File: src/rtl/fila_instrucoes_if.sv
// Issue-side bus between the instruction queue and the reservation station.
interface fila_instrucoes_if;
  logic [15:0] instrucao_out;
  logic        nv_inst;
  logic [2:0]  endr_Vj;
  logic [2:0]  endr_Vk;
  logic        SR_R_cheia;
  logic        SR_I_cheia;

  modport master (
    output instrucao_out, nv_inst, endr_Vj, endr_Vk,
    input  SR_R_cheia, SR_I_cheia
  );

  modport slave (
    input  instrucao_out, nv_inst, endr_Vj, endr_Vk,
    output SR_R_cheia, SR_I_cheia
  );
endinterface

File: src/rtl/fila_instrucoes.sv
// In-order instruction FIFO with an issue stage that waits out a settle window
// after every issue so the registered reservation-station full flags catch up.
module fila_instrucoes #(
  parameter int DEPTH         = 8,
  parameter int SETTLE_CYCLES = 1
) (
  input  logic                       clock,
  input  logic                       resetn,
  input  logic                       wr_en,
  input  logic [15:0]                instr_wr,
  input  logic                       flush,
  fila_instrucoes_if.master          issue,
  output logic                       fila_cheia,
  output logic                       fila_vazia,
  output logic [$clog2(DEPTH+1)-1:0] ocupacao,
  output logic                       overflow
);

  localparam int PW = (DEPTH > 1) ? $clog2(DEPTH) : 1;
  localparam int CW = $clog2(DEPTH+1);

  typedef enum logic {IDLE, SETTLE} estado_t;

  // R-class reads [10:8]/[7:5]; I-class reads store data/dest [13:11] and base [10:8]
  function automatic logic [5:0] decode_endr(input logic [15:0] w);
    if (w[15]) begin
      decode_endr = {w[13:11], w[10:8]};
    end else begin
      decode_endr = {w[10:8], w[7:5]};
    end
  endfunction

  logic [15:0]   mem_r [DEPTH];
  logic [PW-1:0] rd_ptr_r, wr_ptr_r;
  logic [CW-1:0] count_r, count_nxt_s;
  logic [1:0]    settle_cnt_r;
  estado_t       state_r, next_state_s;
  logic          fila_cheia_r, fila_vazia_r, overflow_r;
  logic [15:0]   instrucao_r;
  logic [2:0]    endr_vj_r, endr_vk_r;
  logic          nv_inst_r;
  logic [15:0]   head_s;
  logic          head_full_s, issue_s, push_s, drop_s;
  logic [5:0]    endr_s;

  // Next-state and issue decision
  always_comb begin
    next_state_s = state_r;
    issue_s      = 1'b0;
    head_s       = mem_r[rd_ptr_r];
    head_full_s  = head_s[15] ? issue.SR_I_cheia : issue.SR_R_cheia;
    endr_s       = decode_endr(head_s);
    case (state_r)
      IDLE: begin
        if (!fila_vazia_r && !head_full_s && !flush) begin
          issue_s      = 1'b1;
          next_state_s = SETTLE;
        end else begin
          next_state_s = IDLE;
        end
      end
      SETTLE: begin
        if (flush || (settle_cnt_r == 2'(SETTLE_CYCLES - 1))) begin
          next_state_s = IDLE;
        end else begin
          next_state_s = SETTLE;
        end
      end
      default: next_state_s = IDLE;
    endcase
  end

  // Push acceptance and next occupancy; a push that coincides with an issue fits even when full
  always_comb begin
    push_s      = wr_en && !flush && (!fila_cheia_r || issue_s);
    drop_s      = wr_en && !flush && fila_cheia_r && !issue_s;
    count_nxt_s = count_r;
    if (flush) begin
      count_nxt_s = {CW{1'b0}};
    end else begin
      case ({push_s, issue_s})
        2'b10:   count_nxt_s = count_r + CW'(1);
        2'b01:   count_nxt_s = count_r - CW'(1);
        default: count_nxt_s = count_r;
      endcase
    end
  end

  // FSM state and settle counter
  always_ff @(posedge clock) begin
    if (!resetn) begin
      state_r      <= IDLE;
      settle_cnt_r <= 2'd0;
    end else begin
      state_r <= next_state_s;
      if ((state_r == SETTLE) && (next_state_s == SETTLE)) begin
        settle_cnt_r <= settle_cnt_r + 2'd1;
      end else begin
        settle_cnt_r <= 2'd0;
      end
    end
  end

  // Storage array, no reset needed since pointers define validity
  always_ff @(posedge clock) begin
    if (push_s) begin
      mem_r[wr_ptr_r] <= instr_wr;
    end
  end

  // Pointers, flags and registered issue outputs
  always_ff @(posedge clock) begin
    if (!resetn) begin
      rd_ptr_r     <= {PW{1'b0}};
      wr_ptr_r     <= {PW{1'b0}};
      count_r      <= {CW{1'b0}};
      fila_vazia_r <= 1'b1;
      fila_cheia_r <= 1'b0;
      overflow_r   <= 1'b0;
      nv_inst_r    <= 1'b0;
      instrucao_r  <= 16'h0000;
      endr_vj_r    <= 3'd0;
      endr_vk_r    <= 3'd0;
    end else begin
      nv_inst_r <= issue_s;
      if (issue_s) begin
        instrucao_r <= head_s;
        endr_vj_r   <= endr_s[5:3];
        endr_vk_r   <= endr_s[2:0];
      end
      if (drop_s) begin
        overflow_r <= 1'b1;
      end
      if (flush) begin
        rd_ptr_r <= {PW{1'b0}};
        wr_ptr_r <= {PW{1'b0}};
      end else begin
        if (push_s) begin
          wr_ptr_r <= wr_ptr_r + PW'(1);
        end
        if (issue_s) begin
          rd_ptr_r <= rd_ptr_r + PW'(1);
        end
      end
      count_r      <= count_nxt_s;
      fila_vazia_r <= (count_nxt_s == {CW{1'b0}});
      fila_cheia_r <= (count_nxt_s == CW'(DEPTH));
    end
  end

  assign issue.instrucao_out = instrucao_r;
  assign issue.nv_inst       = nv_inst_r;
  assign issue.endr_Vj       = endr_vj_r;
  assign issue.endr_Vk       = endr_vk_r;
  assign fila_cheia          = fila_cheia_r;
  assign fila_vazia          = fila_vazia_r;
  assign ocupacao            = count_r;
  assign overflow            = overflow_r;

endmodule
File: src/flat_wrapper.sv
// flat-port wrapper written by rule: the top's interface ports become plain ports
module fila_instrucoes_flat 
#(
  parameter int DEPTH         = 8,
  parameter int SETTLE_CYCLES = 1
)
  (clock, resetn, wr_en, instr_wr, flush, fila_cheia, fila_vazia, ocupacao, overflow, issue_instrucao_out, issue_nv_inst, issue_endr_Vj, issue_endr_Vk, issue_SR_R_cheia, issue_SR_I_cheia);
  fila_instrucoes_if issue_i ();
  input  logic clock;
  input  logic resetn;
  input  logic wr_en;
  input  logic [15:0] instr_wr;
  input  logic flush;
  output logic fila_cheia;
  output logic fila_vazia;
  output logic [$clog2(DEPTH+1)-1:0] ocupacao;
  output logic overflow;
  output wire logic [$bits(issue_i.instrucao_out)-1:0] issue_instrucao_out;
  output wire logic [$bits(issue_i.nv_inst)-1:0] issue_nv_inst;
  output wire logic [$bits(issue_i.endr_Vj)-1:0] issue_endr_Vj;
  output wire logic [$bits(issue_i.endr_Vk)-1:0] issue_endr_Vk;
  input wire logic [$bits(issue_i.SR_R_cheia)-1:0] issue_SR_R_cheia;
  input wire logic [$bits(issue_i.SR_I_cheia)-1:0] issue_SR_I_cheia;
  assign issue_instrucao_out = issue_i.instrucao_out;
  assign issue_nv_inst = issue_i.nv_inst;
  assign issue_endr_Vj = issue_i.endr_Vj;
  assign issue_endr_Vk = issue_i.endr_Vk;
  assign issue_i.SR_R_cheia = issue_SR_R_cheia;
  assign issue_i.SR_I_cheia = issue_SR_I_cheia;
  fila_instrucoes #(.DEPTH(DEPTH), .SETTLE_CYCLES(SETTLE_CYCLES)) u_core (.clock(clock), .resetn(resetn), .wr_en(wr_en), .instr_wr(instr_wr), .flush(flush), .issue(issue_i), .fila_cheia(fila_cheia), .fila_vazia(fila_vazia), .ocupacao(ocupacao), .overflow(overflow));
endmodule
File: config.mk
export PLATFORM = ihp-sg13g2
export DESIGN_NAME = fila_instrucoes_flat
export DESIGN_NICKNAME = d
export VERILOG_FILES = /design/src/rtl/fila_instrucoes_if.sv /design/src/rtl/fila_instrucoes.sv /design/src/flat_wrapper.sv
export SDC_FILE = /design/constraint.sdc
export NUM_CORES = 1
export LEC_CHECK = 0
export ABC_CLOCK_PERIOD_IN_PS = 2000
export BUFFER_PORTS_ARGS = -buffer_cell sg13g2_buf_2
export CORE_UTILIZATION = 45
export CTS_CLUSTER_SIZE = 4
export DETAILED_ROUTE_END_ITERATION = 16
export PLACE_DENSITY = 0.67
export SLEW_MARGIN = 20
export SYNTH_ARGS = -nofsm -noshare
export SYNTH_HDL_FRONTEND = slang
export SYNTH_SLANG_ARGS = --single-unit
File: constraint.sdc
create_clock -name clock -period 2 [get_ports clock]
set_clock_uncertainty 0.2 [all_clocks]
set_input_delay 0.1 -clock clock [delete_from_list [all_inputs] [get_ports clock]]
set_output_delay 0.1 -clock clock [all_outputs]
set_load 0.02 [all_outputs]
After elaboration in Yosys (flattened, before gate mapping)
Memory sizes are Yosys's and may differ from the RTL's. A register that Yosys moved wholly into a read port is not among the register bits. Index checks and enable logic that the tools add are counted.

Register bits after elaboration: 39. Latch bits: 0. Bits in writable memories: 128. Memory bits (read-only): 0. Input port bits: 22. Output and inout port bits: 30. Word-level logic and storage cells: 53. Memories kept: 1.

$add $sub $neg: 5. $mul: 0. Divide/modulo/power cells: 0. $lt $le $gt $ge: 0. Equal/unequal tests: 3. Shift operators: 0. Muxes and demuxes: 12. Bitwise logic cells: 2. Reduce and logical (&&, ||, !) cells: 18.

Memory list: u_core.mem_r (words 8, width 16, read ports 1, clocked after memory_dff 1, write ports 1, line fila_instrucoes.sv:33) `logic [15:0] mem_r [DEPTH];`.

Operators with widths (number): $pmux W4 S2 (1); $logic_and A1 B1 Y1 (7); $add A3 B1 Y3 const B (2); $mux W1 (6); $mux W3 (2); $mux W6 (1); $logic_not A1 Y1 (5); $add A4 B1 Y4 const B (1); $eq A4 B4 Y1 const B (1); $logic_not A4 Y1 (1); $mux W4 (1); $sub A4 B1 Y4 const B (1); $add A2 B1 Y2 const B (1); $eq A2 B1 Y1 const B (1); $eq A2 B2 Y1 const B (1); $logic_not A2 Y1 (1); $logic_or A1 B1 Y1 (2); $not A1 Y1 (2); $pmux W1 S2 (1); $reduce_and A2 Y1 (1); $reduce_or A2 Y1 (1).

Depth between registers and ports, before layout
Gate-level depths: netlist of the first run.

Depth after elaboration: 12. Gate-level depth with buffers: 12. Depth with buffers taken out: 6.

Worst setup path after synthesis of the first run
No wires, ideal clock.

Path type: reg-to-reg. Start point: register (tool-made name). End point: memory u_core.mem_r[2][0]. Setup time: 0.118 ns. Arrival time: 1.600 ns. Data required time: 1.682 ns. Path slack: 0.082 ns. Stages on the path, launching flop included: 13. Buffers on the path: 6. Period minus slack after synthesis: 1.918 ns. Cells stage by stage: dfrbpq_1 buf_8 mux2_1 mux4_1 buf_4 mux2_1 buf_4 o21ai_1 buf_8 or4_1 buf_8 buf_8 mux2_1.

RTL lines (line): to (decl) (fila_instrucoes.sv:33).

==> results of run 1 <==
## layout make-up
cell class,instances,area [µm²],area share
clock buffers,49,1500,0.0823
clock inverters,10,54.4,0.00298
inverters,8,43.5,0.00238
multi-input cells,325,5510,0.301
flip-flops and latches,170,8330,0.456
tie cells,170,1230,0.0675
repair buffers,143,1600,0.0877
## registers in the layout, summed over array words and instances, names as in the netlist, named ones only
register                    cells
u_core.settle_cnt_r             2
u_core.rd_ptr_r                 3
u_core.issue.endr_Vk            3
u_core.issue.endr_Vj            3
u_core.mem_r                  128
u_core.state_r                  1
u_core.fila_vazia               1
u_core.overflow                 1
u_core.fila_cheia               1
u_core.issue.nv_inst            1
u_core.ocupacao                 4
u_core.wr_ptr_r                 3
u_core.issue.instrucao_out     16
## per-stage QoR
step / cells / utilization / setup TNS (ps) / area (µm²) / hold WS, ps
6_report: 875 / 0.573 / 0 / 18300 / 46.5
5_1_grt: 875 / 0.573 / -346 / 18300 / 54.9
4_1_cts: 868 / 0.569 / 0 / 18100 / 11.2
3_5_place_dp: 787 / 0.507 / -523 / 16200 / 96.3
3_3_place_gp: 787 / 0.507 / -6.53 / 16200 / 73.4
2_1_floorplan: 732 / - / 0 / 15800 / 61.4
## logic make-up after synthesis
group           Yosys count  share of synthesized area
compound gates           28                     0.0182
xor+xnor                  7                    0.00697
buf+inv                  67                     0.0506
flops                   170                      0.571
mux                     199                      0.291
other cells               1                   0.000498
simple gates             91                     0.0611
## Yosys cell counts, drive strengths merged
cell type  count
xnor2          4
a22oi          3
tiehi          1
dfrbpq       170
inv            8
a221oi         1
nand3          4
and2          24
buf           59
nand3b         2
xor2           3
or2            2
nand2          5
or4            3
nand2b         4
or3            2
o21ai          6
nor2b         11
nor3           6
nor4           6
mux2         167
a21oi         18
mux4          32
and3           2
nor2          20
## worst max-delay path, cell delays in order (launching register included)
cell	delay [ps]
dfrbpq_2	220
mux2_1	180
mux4_1	240
mux2_1	150
o21ai_1	130
buf_8	120
buf_1	90
or4_1	140
buf_4	170
mux2_1	180
## report_power, final
part | internal, mW | total [mW] | switching [mW]
logic | 0.289 | 0.501 | 0.212
clock network | 2.39 | 3.48 | 1.09
registers | 4.85 | 4.92 | 0.0721
total | 7.53 | 8.90 | 1.38
## timing repair
action / 4_1_cts / 5_1_grt
hold endpoints to repair: 158 / 0
hold buffers: 21 / 0
gates resized for setup: 6 / 18
setup endpoints to repair: 67 / 97
pin swaps: 0 / 4
setup buffers: 1 / 7
cloned: 0 / 0
## metal layers
layer | track usage | vias to the layer above | share of wire
Metal3 | 0.118 | 63 | 0.45
Metal5 | 0 | - | 0
Metal1 | - | 2623 | -
Metal4 | 0.000668 | 0 | 0.015
Metal2 | 0.177 | 2216 | 0.54
## final timing paths
check / cells past startpoint / from / slack (ps) / endpoint
setup / recovery: 9 / flip-flop / 60 / u_core.mem_r[2][8]
hold / removal: 7 / issue_SR_R_cheia / 50 / u_core.ocupacao[0]
setup reg to reg: 9 / flip-flop / 60 / u_core.mem_r[2][8]
hold reg to reg: 1 / u_core.settle_cnt_r[0] / 100 / u_core.settle_cnt_r[0]
==> run summary, run 1 <==
Pleak - 986 nW
Fin. Hold Viols - 0
Metal2 wire length - 13.0 mm
total power - 8.90 mW
WL per Instance - 27.9 µm
global route overflow - 0
Metal4 WL - 355 µm
synth top area cells - dfrbpq_1 57%, mux2_1 21%, mux4_1 8.4%
Hold Path Class - primary input to flip-flop
Seq/Total Area, Yosys - 0.571
first-pass GRT wire length - 38.1 mm
Worst Path Class, Setup - flip-flop to flip-flop
violations in the final reports - fanout limit
Syn Area/Cell - 25.9 µm²
Critical Path Fanout Max - 8
CTS Sinks - 170
CTS tree - built
VDD IR max - 6690 µV
First-pass DRT Iterations - 4
Post-Syn Area - 14600 µm²
DR WL Metal3 - 11.0 mm
critical path required time - 2050 ps
startpoint types - flip-flop
Initial Util - 0.457
Clock Tree Root - buf_8
largest net degree at the start of global routing - 17
Syn Inst Count - 563
Worst-Skew Late Latency - 370 ps
core area - 31900 µm²
H-tree levels - 5
Ports - 52
RSZ-0062 raised after global routing - true
number of diodes - 0
vias in the first global route - 5375
slew of the pin with the lowest slew margin - 313 ps
share of cells above drive strength 1 - 0.165
Well Taps - 0
Syn. warnings - 1
final WL - 24.4 mm
leading cell type in the layout, fill and taps excluded - tiehi
CP arrival - 1980 ps
GRT Resource Usage Total - 0.0726
pins over their fanout limit - 1
Final Critical Period - 1940 ps
worst setup margin - 64.5 ps
Detail Route Antenna Nets - 0
Initial DRC Count - 194
status - finished, violations left
Power Density - 487 nW/µm²
area share of the largest cell type after synthesis - 0.571
DRC Markers - 0
worst slew margin relative to its limit - 0.875
antenna violations before repair - 0
CTS Buffer Depth - 3
FILL cells - 1583
critical path capture point type - flip-flop
#FFs+latches synth - 170
DIE WIDTH - 215 µm
Place WS - -62.6 ps
nets@finish - 889
post-synth top area cell - dfrbpq_1
via count - 4902
Reg clk slew, reported paths - 30 ps
HPWL after DPL - 17.7 mm
die footprint - 46200 µm²
routed vias/inst - 5.60
commonest non-fill, non-tap cells in the layout - 170 x tiehi, 169 x dfrbpq_1, 167 x mux2_1
crit share post-route - 0.968
final setup fails - 0
Synth cell types - 31
Die Height - 215 µm
Fmax achieved - 0.517 GHz
Rows - 47
GP Congestion - 0.470
synth-to-layout area growth - 25.4%
Num CTS Buffers - 49
fin. max-slew vios - 0
port buffer count - 51
Max Cap Viol - 0
Power figures use the tool's default switching activity.
==> run 2: changes to the inputs <==
--- a/config.mk
+++ b/config.mk
@@ -7,10 +7,12 @@
 export LEC_CHECK = 0
 export ABC_CLOCK_PERIOD_IN_PS = 2000
 export BUFFER_PORTS_ARGS = -buffer_cell sg13g2_buf_2
+export CELL_PAD_IN_SITES_DETAIL_PLACEMENT = 1
+export CELL_PAD_IN_SITES_GLOBAL_PLACEMENT = 1
 export CORE_UTILIZATION = 45
 export CTS_CLUSTER_SIZE = 4
 export DETAILED_ROUTE_END_ITERATION = 16
-export PLACE_DENSITY = 0.67
+export PLACE_DENSITY_LB_ADDON = 0.1
 export SLEW_MARGIN = 20
 export SYNTH_ARGS = -nofsm -noshare
 export SYNTH_HDL_FRONTEND = slang
==> run summary, run 2 (synthesis gave the netlist of run 1 again) <==
TNS Setup - -870 ps
final setup fails - 36
GP Congestion - 0.460
crit-path leading delay family - multiplexers
Pleak - 906 nW
HPWL after DPL - 18.9 mm
startpoint types - flip-flop
slew of the pin with the lowest slew margin - 353 ps
Detail Route Antenna Nets - 0
core area - 31900 µm²
routed vias/inst - 5.70
status - finished, violations left
share of cells above drive strength 1 - 0.167
Critical Path Fanout Max - 7
DIE WIDTH - 215 µm
CTS Sinks - 170
pins over their fanout limit - 1
global route overflow - 0
Hold Path Stages - 6
Initial DRC Count - 185
Placement Cell Area - 16100 µm²
CTS Buffer Depth - 3
CP max-delay cell - or4_1
Worst Path Class, Setup - flip-flop to flip-flop
crit share post-route - 1.02
Reg clk slew, reported paths - 30 ps
RSZ-0062 raised after global routing - true
cell mode on critical path - mux2_1
Clock Tree Root - buf_8
largest net degree at the start of global routing - 17
Biggest register - u_core.mem_r
Worst-Skew Late Latency - 370 ps
critical path cell sequence - mux2_1 > mux4_1 > mux2_1 > o21ai_1 > buf_8 > buf_2 > or4_1 > buf_4 > buf_8 > mux2_1
critical path required time - 2050 ps
Well Taps - 0
WL per Instance - 29.9 µm
final WL - 26.3 mm
slack of the worst reg-to-reg path - -50 ps
worst slew margin relative to its limit - 0.859
fin. max-slew vios - 0
Metal4 WL - 549 µm
H-tree levels - 5
critical path capture point type - flip-flop
Hold Path Class - primary input to flip-flop
Fin. Hold Viols - 0
CP arrival - 2100 ps
max FFs per register - 128
HP Start - issue_SR_R_cheia
leading cell type in the layout, fill and taps excluded - tiehi
Power Density - 485 nW/µm²
first-pass GRT wire length - 40.0 mm
DRC Markers - 0
die footprint - 46200 µm²
Worst Hold End - u_core.ocupacao[2]
vias in the first global route - 5571
Ports - 52
via count - 5009
violations in the final reports - fanout limit, setup timing
port buffer count - 51
GRT Resource Usage Total - 0.0762
final std cell area, no fill - 18500 µm²
commonest non-fill, non-tap cells in the layout - 170 x tiehi, 169 x dfrbpq_1, 167 x mux2_1
Num CTS Buffers - 49
VDD IR max - 13200 µV
First-pass DRT Iterations - 4
worst setup margin - -48.2 ps
antenna violations before repair - 0
worst-case reg-to-reg path depth - 10
synth-to-layout area growth - 26.6%
Max Cap Viol - 0
number of diodes - 0
DR WL Metal3 - 12.1 mm
Rows - 47
Crit path buffers/inverters - 4
nets@finish - 893
Fmax achieved - 0.488 GHz
worst r2r dst - u_core.mem_r[1][11]
Crit path largest cell delay - 250 ps
Die Height - 215 µm
Metal2 wire length - 13.7 mm
CTS tree - built
Final Critical Period - 2050 ps
WHS - 55.5 ps
Initial Util - 0.457
run 2: changes by cell type in the layout (fill, tap and decap cells not counted):
cell	previous run	this run
buf_1	36	34
buf_2	64	62
buf_4	11	6
buf_8	44	55
dlygate4sd3_1	21	23
or3_1	2	1
or3_2	0	1
or4_1	1	3
or4_2	2	0
run 2: worst min-delay path, delay by kind of cell:
kind	cells	cell delay [ps]
buf+inv	1	60
mux	1	120
simple gates	4	260
run 2: layout make-up:
cell class | instances | area (µm²)
clock buffers | 49 | 1500
fillers | 1818 | 13400
clock inverters | 10 | 54.4
tie cells | 170 | 1230
multi-input cells | 325 | 5510
inverters | 8 | 43.5
flip-flops and latches | 170 | 8330
repair buffers | 147 | 1790
run 2: metal layers:
layer	global-route usage	part of all wire
Metal4	0.000955	0.021
Metal5	0	0.00023
Metal3	0.127	0.46
Metal2	0.182	0.52
run 2: worst max path at each step:
stage / cells past startpoint / end / slack, ps
5_1_grt: 10 / u_core.mem_r[1][11] / -120
3_5_place_dp: 9 / u_core.mem_r[3][3] / -80
4_1_cts: 9 / u_core.mem_r[2][14] / -30
3_3_place_gp: 9 / u_core.mem_r[2][5] / -0.2
6_report: 10 / u_core.mem_r[1][11] / -50
2_1_floorplan: 12 / u_core.mem_r[2][0] / 80
run 2: through the flow:
stage          instances  worst slack, ps  total power, mW   util
2_1_floorplan        732             82.3             5.31      -
3_3_place_gp         784           -0.181             5.43  0.505
3_5_place_dp         784            -75.8             5.44  0.505
4_1_cts              865            -29.0             8.98  0.566
5_1_grt              879             -116             9.21  0.579
6_report             879            -48.2             8.95  0.579
run 2: timing repair:
item / 4_1_cts / 5_1_grt
resized for setup: 10 / 37
setup endpoints to repair: 79 / 119
hold endpoints to repair: 147 / 8
pin swaps: 2 / 5
setup buffers: 0 / 13
hold buffers: 22 / 1
run 2: where the power goes:
part           internal, mW  switching, mW
clock                  2.39           1.12
combinational         0.294          0.230
sequential             4.85         0.0734
==> run 3: changes to the inputs <==
--- a/config.mk
+++ b/config.mk
@@ -5,7 +5,7 @@
 export SDC_FILE = /design/constraint.sdc
 export NUM_CORES = 1
 export LEC_CHECK = 0
-export ABC_CLOCK_PERIOD_IN_PS = 2000
+export ABC_CLOCK_PERIOD_IN_PS = 2400
 export BUFFER_PORTS_ARGS = -buffer_cell sg13g2_buf_2
 export CELL_PAD_IN_SITES_DETAIL_PLACEMENT = 1
 export CELL_PAD_IN_SITES_GLOBAL_PLACEMENT = 1
==> constraint.sdc (replaced) <==
create_clock -name clock -period 2.4 [get_ports clock]
set_clock_uncertainty 0.2 [all_clocks]
set_input_delay 0.12 -clock clock [delete_from_list [all_inputs] [get_ports clock]]
set_output_delay 0.12 -clock clock [all_outputs]
set_load 0.02 [all_outputs]
==> run summary, run 3 (synthesis gave the netlist of run 1 again) <==
RSZ-0062 raised after global routing - false
TNS Setup - 0 ps
via count - 4825
Hold Path Class - primary input to flip-flop
antenna violations before repair - 0
GP Congestion - 0.455
Ports - 52
Metal2 wire length - 13.2 mm
slack of the worst reg-to-reg path - 210 ps
Worst Path Class, Setup - flip-flop to flip-flop
pins over their fanout limit - 1
critical path required time - 2450 ps
Power Density - 417 nW/µm²
Clock Tree Root - buf_8
number of diodes - 0
Worst-Skew Late Latency - 370 ps
CTS resizes - 0
DIE WIDTH - 215 µm
Initial Util - 0.457
worst-case reg-to-reg path depth - 8
Reg clk slew, reported paths - 30 ps
startpoint types - flip-flop
CTS Sinks - 170
max FFs per register - 128
Placement Cell Area - 15900 µm²
routed vias/inst - 5.67
Max Cap Viol - 0
DR WL Metal3 - 11.6 mm
Fmax achieved - 0.457 GHz
largest net degree at the start of global routing - 17
nets@finish - 865
final setup fails - 0
fin. max-slew vios - 0
share of cells above drive strength 1 - 0.130
HPWL after DPL - 18.1 mm
Hold Path Stages - 6
Final Critical Period - 2190 ps
H-tree levels - 5
Rows - 47
setup repair bufs after CTS - 0
die footprint - 46200 µm²
worst setup margin - 213 ps
crit share post-route - 0.911
CP arrival - 2240 ps
DRC Markers - 0
CTS tree - built
Die Height - 215 µm
CTS Buffer Depth - 3
First-pass DRT Iterations - 4
critical path capture point type - flip-flop
Detail Route Antenna Nets - 0
WL per Instance - 29.4 µm
WHS - 71.7 ps
Num CTS Buffers - 49
final std cell area, no fill - 17800 µm²
commonest non-fill, non-tap cells in the layout - 170 x dfrbpq_1, 170 x tiehi, 167 x mux2_1
status - finished, violations left
global route overflow - 0
Worst Hold End - u_core.ocupacao[2]
worst r2r dst - u_core.mem_r[1][14]
hold_buf cts - 22
Pleak - 933 nW
Metal4 WL - 217 µm
port buffer count - 51
HP Start - issue_SR_R_cheia
Well Taps - 0
VDD IR max - 5370 µV
slew of the pin with the lowest slew margin - 381 ps
vias in the first global route - 5593
worst slew margin relative to its limit - 0.848
final WL - 25.0 mm
Fin. Hold Viols - 0
first-pass GRT wire length - 39.4 mm
Critical Path Fanout Max - 8
FILL cells - 1842
Initial DRC Count - 150
synth-to-layout area growth - 22.3%
core area - 31900 µm²
Place WS - 222 ps
violations in the final reports - fanout limit
GRT Resource Usage Total - 0.0756
Biggest register - u_core.mem_r
[run 3: cell types whose count changed in the layout (fill, tap and decap cells not counted)]
cell           change
buf_1              +7
buf_2              -6
buf_4              -6
buf_8             -22
dfrbpq_1           +1
dfrbpq_2           -1
dlygate4sd3_1      -1
or3_1              +1
or3_2              -1
[run 3: worst max path at each step]
stage / start / depth (start not counted) / endpoint / slack [ps]
after floorplan: flip-flop / 12 / u_core.mem_r[2][0] / 480
after detailed placement: flip-flop / 8 / u_core.mem_r[1][14] / 220
after CTS: flip-flop / 8 / u_core.mem_r[0][8] / 200
after global routing: flip-flop / 8 / u_core.mem_r[0][8] / 70
after global placement: flip-flop / 7 / u_core.issue.endr_Vk[1] / 290
final: flip-flop / 8 / u_core.mem_r[1][14] / 210
[run 3: through the flow]
step | power, mW | util | std cells
after floorplan | 4.42 | - | 732
after global placement | 4.51 | 0.499 | 770
after detailed placement | 4.53 | 0.499 | 770
after CTS | 7.48 | 0.559 | 851
after global routing | 7.66 | 0.559 | 851
final | 7.44 | 0.559 | 851
[run 3: power by group]
group          switching, mW  total [mW]  internal [mW]
registers             0.0575        4.10           4.04
clock network          0.937        2.93           1.99
logic                  0.184       0.415          0.231
total                   1.18        7.44           6.26
[run 3: layer usage]
layer   global-route usage  share of wire  vias up
Metal1                   -              -     2576
Metal2               0.180           0.53     2208
Metal3               0.127           0.46       41
Metal5                   0              0        -
Metal4             0.00115         0.0087        0
[run 3: worst max-delay path, stage by stage (launching register included)]
cell	delay [ps]
dfrbpq_1	270
mux2_1	200
mux4_1	220
mux2_1	160
o21ai_1	100
buf_1	190
or4_1	300
buf_2	230
mux2_1	190
[run 3: final cells by class]
| class | instances | area [µm²] | share of cell area |
|---|---|---|---|
| Timing Repair Buffer | 119 | 1160 | 0.0653 |
| Clock inverter | 10 | 54.4 | 0.00305 |
| Inverter | 8 | 43.5 | 0.00244 |
| Tie cell | 170 | 1230 | 0.0692 |
| Sequential cell | 170 | 8330 | 0.467 |
| Clock buffer | 49 | 1500 | 0.0843 |
| Multi-Input combinational cell | 325 | 5510 | 0.309 |
